### src/rtl/alu_sequencer.sv
// Sequencer around a combinational arithmetic_unit: runs ADC/SBC/CMP/PASS requests and owns status register P.
// Optional decimal adjust step is enabled by defining DECIMAL_MODE_EN.
module alu_sequencer #(
    parameter logic [7:0] P_RESET = 8'h20
) (
    input  logic       clk,
    input  logic       reset,
    input  logic       req_valid,
    output logic       req_ready,
    input  logic [1:0] req_op,
    input  logic [7:0] req_a,
    input  logic [7:0] req_b,
    input  logic       flag_wr,
    input  logic [7:0] flag_wdata,
    output logic [7:0] p_out,
    output logic       rsp_valid,
    input  logic       rsp_ready,
    output logic [7:0] rsp_data,
    output logic [1:0] alu_opcode,
    output logic [7:0] alu_a,
    output logic [7:0] alu_b,
    output logic [7:0] alu_flags_in,
    input  logic [7:0] alu_result,
    input  logic [7:0] alu_flags,
    input  logic [7:0] alu_flags_ena
);

    localparam logic [1:0] OP_ADC  = 2'b00;
    localparam logic [1:0] OP_SBC  = 2'b01;
    localparam logic [1:0] OP_CMP  = 2'b10;
    localparam logic [1:0] OP_PASS = 2'b11;

    typedef enum logic [1:0] {
        IDLE = 2'd0,
        EXEC = 2'd1,
        DADJ = 2'd2,
        RESP = 2'd3
    } state_t;

    state_t     state_reg;
    logic [7:0] p_reg;
    logic [1:0] op_reg;
    logic       dec_reg;

    // P as seen by an accept: a coincident flag write takes effect for this op
    logic [7:0] p_eff;
    logic       cin_next;
    logic       dec_next;
    logic [7:0] commit_mask;
    logic [7:0] dadj_res;
    logic       dadj_c;

    assign alu_opcode = 2'b00;
    assign p_out      = p_reg | 8'h20;
    assign p_eff      = flag_wr ? flag_wdata : p_reg;
    assign cin_next   = (req_op == OP_CMP) ? 1'b1 : p_eff[0];

`ifdef DECIMAL_MODE_EN
    assign dec_next = p_eff[3] & ~req_op[1];
`else
    assign dec_next = 1'b0;
`endif

    always_comb begin
        commit_mask = 8'h00;
        case (op_reg)
            OP_ADC, OP_SBC: commit_mask = alu_flags_ena;
            OP_CMP:         commit_mask = alu_flags_ena & 8'h83;
            default:        commit_mask = 8'h00;
        endcase
    end

`ifdef DECIMAL_MODE_EN
    // Binary result sits in rsp_data and binary carry in p_reg[0] when DADJ runs
    logic [4:0] lo_sum;
    logic       half;
    logic [7:0] adj_lo;
    always_comb begin
        lo_sum   = {1'b0, alu_a[3:0]} + {1'b0, alu_b[3:0]} + {4'b0000, alu_flags_in[0]};
        half     = lo_sum[4];
        adj_lo   = rsp_data;
        dadj_res = rsp_data;
        dadj_c   = p_reg[0];
        if (op_reg == OP_ADC) begin
            if ((rsp_data[3:0] > 4'd9) || half)
                adj_lo = rsp_data + 8'h06;
            dadj_res = adj_lo;
            if ((adj_lo[7:4] > 4'd9) || p_reg[0]) begin
                dadj_res = adj_lo + 8'h60;
                dadj_c   = 1'b1;
            end
        end else begin
            if (!half)
                adj_lo = rsp_data - 8'h06;
            dadj_res = p_reg[0] ? adj_lo : adj_lo - 8'h60;
        end
    end
`else
    assign dadj_res = rsp_data;
    assign dadj_c   = p_reg[0];
`endif

    always_ff @(posedge clk or posedge reset) begin
        if (reset) begin
            state_reg    <= IDLE;
            p_reg        <= P_RESET;
            op_reg       <= OP_ADC;
            dec_reg      <= 1'b0;
            req_ready    <= 1'b1;
            rsp_valid    <= 1'b0;
            rsp_data     <= 8'h00;
            alu_a        <= 8'h00;
            alu_b        <= 8'h00;
            alu_flags_in <= 8'h00;
        end else begin
            case (state_reg)
                IDLE: begin
                    if (flag_wr)
                        p_reg <= flag_wdata;
                    if (req_valid) begin
                        op_reg       <= req_op;
                        alu_a        <= req_a;
                        alu_b        <= (req_op == OP_ADC) ? req_b : ~req_b;
                        alu_flags_in <= {7'b0000000, cin_next};
                        dec_reg      <= dec_next;
                        req_ready    <= 1'b0;
                        state_reg    <= EXEC;
                    end
                end
                EXEC: begin
                    p_reg    <= (p_reg & ~commit_mask) | (alu_flags & commit_mask);
                    rsp_data <= (op_reg == OP_PASS) ? alu_a : alu_result;
                    if (dec_reg) begin
                        state_reg <= DADJ;
                    end else begin
                        rsp_valid <= 1'b1;
                        state_reg <= RESP;
                    end
                end
                DADJ: begin
                    rsp_data  <= dadj_res;
                    p_reg[0]  <= dadj_c;
                    rsp_valid <= 1'b1;
                    state_reg <= RESP;
                end
                RESP: begin
                    if (rsp_ready) begin
                        rsp_valid <= 1'b0;
                        req_ready <= 1'b1;
                        state_reg <= IDLE;
                    end
                end
                default: state_reg <= IDLE;
            endcase
        end
    end

endmodule

### config.mk
export PLATFORM = ihp-sg13g2
export DESIGN_NAME = alu_sequencer
export DESIGN_NICKNAME = d
export VERILOG_FILES = /design/src/rtl/alu_sequencer.sv
export SDC_FILE = /design/constraint.sdc
export NUM_CORES = 1
export LEC_CHECK = 0
export BUFFER_PORTS_ARGS = -buffer_cell sg13g2_buf_2
export CORE_MARGIN = 20
export CORE_UTILIZATION = 50
export CTS_BUF_LIST = sg13g2_buf_8
export CTS_CLUSTER_DIAMETER = 50
export CTS_CLUSTER_SIZE = 6
export DETAILED_ROUTE_END_ITERATION = 16
export PLACE_DENSITY_LB_ADDON = 0.1
export SLEW_MARGIN = 10
export SYNTH_ARGS = -nofsm -noshare
export SYNTH_HDL_FRONTEND = slang
export SYNTH_SLANG_ARGS = --single-unit
### constraint.sdc
create_clock -name clk -period 1.9 [get_ports clk]
set_input_delay 0.57 -clock clk [delete_from_list [all_inputs] [get_ports clk]]
set_output_delay 0.57 -clock clk [all_outputs]
set_load 0.02 [all_outputs]
==> impl_metrics.toml, run 1 <==
[clock_tree]
clkSinkCount = 38
root_buffer = "buf_8"
cts_htree_levels = 3
clk_latency_ns = 0.17
cts_max_path_buffers = 2
cts_setup_buffers = 0
cts_buffers = 9
cts_tree = "built"
cts_resized = 0
cts_hold_buf = 0
cts.clk_slew.worst_paths_ns = 0.03

[setup_path]
timing.rr.end = "p_reg[1]"
reg2reg_from = "state_reg[0]"
crit_fanout = 8
worstRegToRegCells = 6
crit_path_start_kind = "flip-flop"
rrSetupSlack_ns = 0.76
crit_arrival_ns = 1.18
critPathCapture = "p_reg[1]"
cp-end-kind = "flip-flop"
crit_start = "state_reg[0]"
required_ns = 1.94
critPathKind = "reg -> reg"

[logic_synthesis]
yosys_warnings = 1
postSynthAreaPerCell_um2 = 19.8
synth-seq-cells = 38
synth_area_um2 = 3520
yosysSeqAreaShare_pct = 52.9
synth_cells = 178
ys_types = 26

[place]
dp_cells = 268
gp_congestion = 0.570
io_buffers = 85
dpl_cell_area_um2 = 4220
dp.final_hpwl_um = 6020

[power]
peakVddDrop_mv = 6.27
power_density_nw_per_um2 = 780
leakage_nw = 165

[floorplanning]
core_area_um2 = 6630
dieArea_um2 = 15400
n_tap_cell = 0
start_util_pct = 53.1
die_y_um = 124
rows = 21
die_x_um = 124
io_pins = 99

[drt]
vias_per_cell = 5.30
wirelength_um = 7280
drtPass1Iterations = 4
initialDrtViolationCount = 43
ant_nets = 0
route.detailed.drc = 0
via_count = 1480
wl_per_cell_um = 26.1

[cells_and_area]
area_growth_pct = 26.1
antenna_cells = 0
nNetsFinal = 334
n_fill_cell = 338
drive_gt1_share_pct = 35.5
final_util_pct = 67.0
top_regs = "alu_a: 8 flops, alu_b: 8 flops, rsp_data: 8 flops"
finalInstanceArea_um2 = 4440
fin_cells = 279

[timing]
fmax_mhz = 878
period_share_pct = 59.9
tightest_slew_ns = 0.239
fin_crit_ns = 1.14
setup-violations-final = 0
relSlewSlack_pct = 90.5
fin_tns_setup_ns = 0
hold_viol = 0
maxSlewViolCount = 0
fanout_violations = 0
rsz0062_at_grt = "no"
holdWs_ns = 0.281
fin_skew_ns = 0.00177

[global_routing]
antenna_found_initial = 0
grt_max_degree = 9
grt.total_usage_pct = 6.64
first_global_vias = 1592
grt_pass1_wl_um = 11000
grt-ovfl-total = 0

[status]
status = "finished, final reports clean"

[run]
drv_cap = 0

[min_path]
hold_path.class = "reg -> reg"
==> how the worst min path moves through the flow <==
stage              start         to  slack, ns  cells after the start
2_1_floorplan  op_reg[0]  op_reg[0]       0.26                      2
3_3_place_gp    alu_b[0]   alu_b[0]       0.27                      2
3_5_place_dp    alu_b[3]   alu_b[3]       0.28                      2
4_1_cts         alu_b[3]   alu_b[3]       0.28                      2
5_1_grt         alu_b[3]   alu_b[3]       0.30                      2
6_report        alu_b[0]   alu_b[0]       0.28                      2
==> power breakdown <==
group | internal [mW] | total [mW] | switching (mW)
Clock | 0.350 | 0.553 | 0.203
Sequential | 1.62 | 1.78 | 0.159
Combinational | 0.551 | 1.13 | 0.579
Total | 2.52 | 3.46 | 0.940
==> cells in the final DEF (no fill, tap or decap) <==
cell type | Yosys | routed
nand2_1 | 16 | 16
a21oi_1 | 3 | 3
nand3_1 | 3 | 3
tielo | 1 | 9
nor2b_2 | 1 | 1
nand4_1 | 2 | 2
and2_1 | 1 | 1
buf_1 | 11 | 14
buf_2 | 1 | 86
nor2b_1 | 6 | 6
a21o_1 | 3 | 3
nand2b_1 | 5 | 5
a22oi_1 | 11 | 11
o21ai_1 | 13 | 13
nand3b_1 | 1 | 1
nand2_2 | 1 | 1
xor2_1 | 8 | 8
tiehi | 1 | 1
mux2_1 | 32 | 32
dfrbpq_1 | 38 | 38
nor2_1 | 2 | 2
nor2_2 | 2 | 2
inv_1 | 10 | 12
buf_8 | 4 | 9
==> layer usage <==
| layer | vias to the layer above | GRT usage (%) | wire [µm] |
|---|---|---|---|
| Metal2 | 656 | 16.7 | 4010 |
| Metal4 | 0 | 0 | 21 |
| Metal5 | - | 0 | 0 |
| Metal3 | 8 | 10.6 | 3250 |
| Metal1 | 816 | - | - |
==> layout make-up <==
type / instances / area, µm² / area share (%)
sequential: 38 / 1860 / 41.9
multi-input combinational: 110 / 1350 / 30.3
timing repair buffer: 100 / 882 / 19.9
clock buffer: 9 / 212 / 4.78
inverter: 10 / 54.4 / 1.23
tie: 10 / 72.6 / 1.63
clock inverter: 2 / 10.9 / 0.245
==> worst max-delay path, stage by stage, from the launching register on <==
cell and delay, ns:
dfrbpq_1 0.23, buf_1 0.14, nor2b_2 0.13, buf_1 0.22, nand4_1 0.16, o21ai_1 0.06
a22oi_1 0.07
==> logic make-up (layout without fill, tap and decap cells) <==
group	Yosys count	after routing	share of synthesized area (%)
compound gates	30	30	8.60
xor+xnor	8	8	3.30
buf+inv	28	121	8.45
flops	38	38	52.9
mux	32	32	16.5
other cells	2	10	0.412
simple gates	40	40	9.85
==> cell usage after synthesis (all sizes together) <==
| library cell | count | share of area [%] |
|---|---|---|
| tiehi | 1 | 0.21 |
| and2 | 1 | 0.26 |
| dfrbpq | 38 | 53 |
| a21o | 3 | 1.1 |
| buf | 18 | 6.9 |
| nand3 | 3 | 0.77 |
| a22oi | 11 | 3.4 |
| nand2b | 5 | 1.3 |
| o21ai | 13 | 3.4 |
| nand3b | 1 | 0.36 |
| inv | 10 | 1.5 |
| nor2b | 7 | 1.9 |
| mux2 | 32 | 16 |
| a21oi | 3 | 0.77 |
| nor2 | 4 | 1.0 |
| nand4 | 2 | 0.62 |
| nand2 | 17 | 3.6 |
| xor2 | 8 | 3.3 |
| tielo | 1 | 0.21 |
==> stage by stage <==
stage / worst slack (ns) / power (mW)
after global placement: 0.615 / 2.91
final: 0.761 / 3.46
after CTS: 0.767 / 3.50
after detailed placement: 0.603 / 2.93
after global routing: 0.686 / 3.63
after floorplan: 0.461 / 2.57
Power figures use the tool's default switching activity.
==> run 2: changes to the inputs <==
CORE_UTILIZATION = 49   (was 50)
clock period = 1.05 ns   (was 1.9 ns; I/O delays follow)
==> run 2 against run 1 <==
  * Die area up 1.4%
  * Flip-flop and latch count unchanged
  * Via count up 1.6%
  * Critical path type unchanged
==> impl_metrics.toml, run 2 (synthesis gave the netlist of run 1 again) <==
[run]
drv_cap = 0

[clock_tree]
cts.clk_slew.worst_paths_ns = 0.03
cts_setup_buffers = 0
cts_tree = "built"
cts_htree_levels = 3
cts_resized = 0
clk_latency_ns = 0.17
cts_buffers = 9
root_buffer = "buf_8"
cts_max_path_buffers = 2
clkSinkCount = 38
cts_hold_buf = 0

[place]
gp_congestion = 0.537
io_buffers = 85
dp.final_hpwl_um = 6110

[global_routing]
antenna_found_initial = 0
grt_pass1_wl_um = 11100
grt-ovfl-total = 0
grt.total_usage_pct = 6.67
first_global_vias = 1640
grt_max_degree = 9

[cells_and_area]
nNetsFinal = 338
n_fill_cell = 315
top_regs = "alu_a: 8 flops, alu_b: 8 flops, rsp_data: 8 flops"
drive_gt1_share_pct = 37.8
antenna_cells = 0
final_util_pct = 67.9
final_cell_mix = "buf_2, dfrbpq_1, mux2_1, nand2_1, buf_8"
area_growth_pct = 29.4
final_common_cell = "buf_2"
multiInputGateArea_um2 = 1350
seq_area_um2 = 1860

[power]
peakVddDrop_mv = 13.4
clkPwrFrac_pct = 16.0
combPwrFrac_pct = 33.4
p_int_mw = 4.62
p_sw_mw = 1.74
p_sw_share_pct = 27.4
p_seq_share_pct = 50.7
leakage_nw = 171
power_density_nw_per_um2 = 1390

[floorplanning]
n_tap_cell = 0
die_x_um = 125
die_y_um = 125
core_area_um2 = 6710
io_pins = 99
dieArea_um2 = 15600
start_util_pct = 52.5
rows = 21

[drt]
wirelength_um = 7450
vias_per_cell = 5.31
wl_metal3_um = 3410
ant_nets = 0
drtPass1Iterations = 4
routedLengthmetal2_um = 3980
via_count = 1503
wl_metal4_um = 65
route.detailed.drc = 0
top_layer_used = "Metal4"
wl_per_cell_um = 26.3
initialDrtViolationCount = 54

[timing]
hold_viol = 0
fanout_violations = 0
fin_tns_setup_ns = 0
setup-violations-final = 0
rsz0062_at_grt = "no"
maxSlewViolCount = 0
relSlewSlack_pct = 90.8
fin_skew_ns = 0.00226
fmax_mhz = 1030
fin_crit_ns = 0.972
tightest_slew_ns = 0.230
period_share_pct = 92.6

[setup_path]
critPathKind = "reg -> reg"
crit_arrival_ns = 1.02
crit_chain = "nor2b_2 > buf_1 > mux2_1"
crit_fanout = 6
crit_path_top_delay_cell = "dfrbpq_1"
crit_path_start_kind = "flip-flop"
cp_slowest_stage_delay_ns = 0.25
cp-end-kind = "flip-flop"
required_ns = 1.10

[status]
status = "finished, final reports clean"

[min_path]
hold_path.class = "reg -> reg"
==> run 2: cell types whose count changed in the layout (fill, tap and decap cells not counted), sizes merged <==
cell,delta
buf,+4
==> run 2: stage by stage <==
step                      worst slack, ns  power (mW)  cells  hold slack [ns]  instance area, µm²
after detailed placement           0.0671        5.38    272            0.277                4330
final                              0.0780        6.35    283            0.280                4560
after global placement              0.105        5.33    272            0.270                4330
after floorplan                     0.220        4.65    186            0.262                3580
after global routing               0.0231        6.65    283            0.300                4560
after CTS                          0.0614        6.41    283            0.284                4560
==> run 2: worst paths after layout <==
check | slack (ns) | start | cells after the start | endpoint
setup / recovery | 0.08 | state_reg[0] | 3 | rsp_data[5]
hold / removal | 0.28 | alu_b[5] | 2 | alu_b[5]
setup reg to reg | 0.08 | state_reg[0] | 3 | rsp_data[5]
hold reg to reg | 0.28 | alu_b[5] | 2 | alu_b[5]
max in group asynchronous | 0.39 | reset | 4 | req_ready
min in group asynchronous | 0.44 | reset | 2 | alu_flags_in[0]
==> run 2: routing by layer <==
| layer | vias up | global-route usage (%) |
|---|---|---|
| Metal1 | 828 | - |
| Metal5 | - | 0 |
| Metal2 | 658 | 16.7 |
| Metal4 | 0 | 0 |
| Metal3 | 17 | 10.7 |
==> run 2: area by class of cell <==
type                    count  share of cell area (%)
repair buffers            104                    21.9
clock inverters             2                   0.239
tie cells                  10                    1.59
flip-flops and latches     38                    40.9
clock buffers               9                    4.66
inverters                  10                    1.23
multi-input cells         110                    29.5
==> run 2: power groups by stage <==
stage                     combinational [mW]  sequential (mW)  clock [mW]
final                                   2.12             3.22        1.01
after global routing                    2.29             3.28        1.08
after CTS                               2.15             3.23        1.03
after detailed placement                2.14             3.24           0
after global placement                  2.11             3.22           0
after floorplan                         1.14             3.51           0
==> run 2: worst max-delay path: cells and delay by family, from the launching register on <==
| kind | cells | cell delay, ns |
|---|---|---|
| multiplexers | 1 | 0.20 |
| flip-flops | 1 | 0.25 |
| AND/OR/NAND/NOR | 1 | 0.20 |
| buffers and inverters | 1 | 0.20 |
==> run 3: changes to the inputs <==
GPL_ROUTABILITY_DRIVEN = 1   (was default)
GPL_TIMING_DRIVEN = 0   (was default)
==> run 3 against run 2 <==
  * First-iteration DRC count fell by 15%
  * Via count rose by 3.5%
  * Worst setup slack got worse by 0.019 ns
  * Flip-flop and latch count did not move
  * Die area did not move
  * Combinational power rose by 11%
  * Critical endpoint is now alu_a[5]
  * Largest cell class unchanged
  * Highest routed layer unchanged
==> impl_metrics.toml, run 3 (synthesis gave the netlist of run 1 again) <==
[timing]
fin_tns_setup_ns = 0
fanout_violations = 0
fmax_mhz = 1010
tightest_slew_ns = 0.236
period_share_pct = 94.3
rsz0062_at_grt = "no"
setup-violations-final = 0
relSlewSlack_pct = 90.6
fin_crit_ns = 0.991
fin_skew_ns = 0.00253
hold_viol = 0
maxSlewViolCount = 0

[setup_path]
crit_arrival_ns = 1.00
crit_fanout = 8
critPathKind = "in -> async"
required_ns = 1.06
cp-end-kind = "asynchronous set/reset pin"
crit_path_start_kind = "input pin"

[cells_and_area]
multiInputGateArea_um2 = 1350
final_cell_mix = "buf_2, dfrbpq_1, mux2_1, buf_1, nand2_1"
n_fill_cell = 307
antenna_cells = 0
final_util_pct = 71.7
top_regs = "alu_a: 8 flops, alu_b: 8 flops, rsp_data: 8 flops"
nNetsFinal = 357
drive_gt1_share_pct = 39.1
area_growth_pct = 36.6
seq_area_um2 = 1860
final_common_cell = "buf_2"

[global_routing]
grt-ovfl-total = 0
grt.metal4_usage_pct = 0
grtUsagemetal2_pct = 16.9
antenna_found_initial = 0
globalRoute.busiestLayer = "Metal2"
grt.total_usage_pct = 7.11
first_global_vias = 1774
grtUsagemetal3_pct = 12.1
grt_pass1_wl_um = 12200
grt_max_degree = 9

[place]
dp.final_hpwl_um = 6430
io_buffers = 85
gp_congestion = 0.538

[clock_tree]
cts_tree = "built"
clk_latency_ns = 0.17
cts.clk_slew.worst_paths_ns = 0.03
clkSinkCount = 38
cts_max_path_buffers = 2
cts_htree_levels = 3
root_buffer = "buf_8"
cts_buffers = 9

[floorplanning]
core_area_um2 = 6710
start_util_pct = 52.5
io_pins = 99
dieArea_um2 = 15600
rows = 21
n_tap_cell = 0
die_y_um = 125
die_x_um = 125

[min_path]
hold_path.class = "reg -> reg"

[drt]
wl_per_cell_um = 26.2
vias_per_cell = 5.15
ant_nets = 0
wirelength_um = 7920
route.detailed.drc = 0
initialDrtViolationCount = 46
via_count = 1555
drtPass1Iterations = 4

[run]
drv_cap = 0

[power]
power_density_nw_per_um2 = 1370
leakage_nw = 159
peakVddDrop_mv = 7.11

[status]
status = "finished, final reports clean"
==> run 3: worst paths after layout <==
path	from	endpoint	slack, ns	cells past startpoint
worst max-delay path	reset	alu_a[5]	0.06	5
worst min-delay path	alu_b[7]	alu_b[7]	0.28	2
worst max register to register	state_reg[0]	alu_b[3]	0.10	8
worst min register to register	alu_b[7]	alu_b[7]	0.28	2
max in group clk	state_reg[0]	alu_b[3]	0.10	8
min in group asynchronous	reset	p_reg[6]	0.50	3
==> run 3: layer usage <==
layer	up-vias	wire (µm)	part of all wire [%]
Metal1	865	-	-
Metal2	680	4160	53
Metal3	10	3700	47
Metal4	0	52	0.66
Metal5	-	0	0
==> run 3: final cells by class <==
| class | instances | share of cell area [%] |
|---|---|---|
| multi-input cells | 110 | 28.1 |
| clock buffers | 9 | 4.41 |
| flip-flops and latches | 38 | 38.7 |
| plain buffers | 17 | 4.56 |
| clock inverters | 2 | 0.226 |
| repair buffers | 106 | 21.3 |
| tie cells | 10 | 1.51 |
| inverters | 10 | 1.17 |
==> run 3: report_power, final <==
group          switching [mW]  total [mW]  internal [mW]
combinational            1.14        2.35           1.21
clock                   0.379        1.01          0.634
sequential              0.280        3.22           2.94
==> run 3: repair_timing <==
item	4_1_cts	5_1_grt
hold buffers	0	0
setup buffers	7	3
gates resized for setup	15	7
pin swaps	4	7
endpoints found under the setup margin	43	28
==> run 3: worst max-delay path, stage by stage <==
cell and delay, ns:
buf_2 0.06, inv_2 0.02, buf_1 0.13, buf_1 0.25
buf_2 0.22
==> run 3: through the flow <==
step	power (mW)	area, µm²	std cells	hold slack, ns	worst slack, ns
after floorplan	4.65	3580	186	0.262	0.220
after global routing	6.91	4810	302	0.294	0.0141
after detailed placement	5.51	4450	284	0.277	-0.439
final	6.58	4810	302	0.284	0.0595
after global placement	5.42	4350	271	0.271	0.000815
after CTS	6.62	4790	302	0.285	0.00676
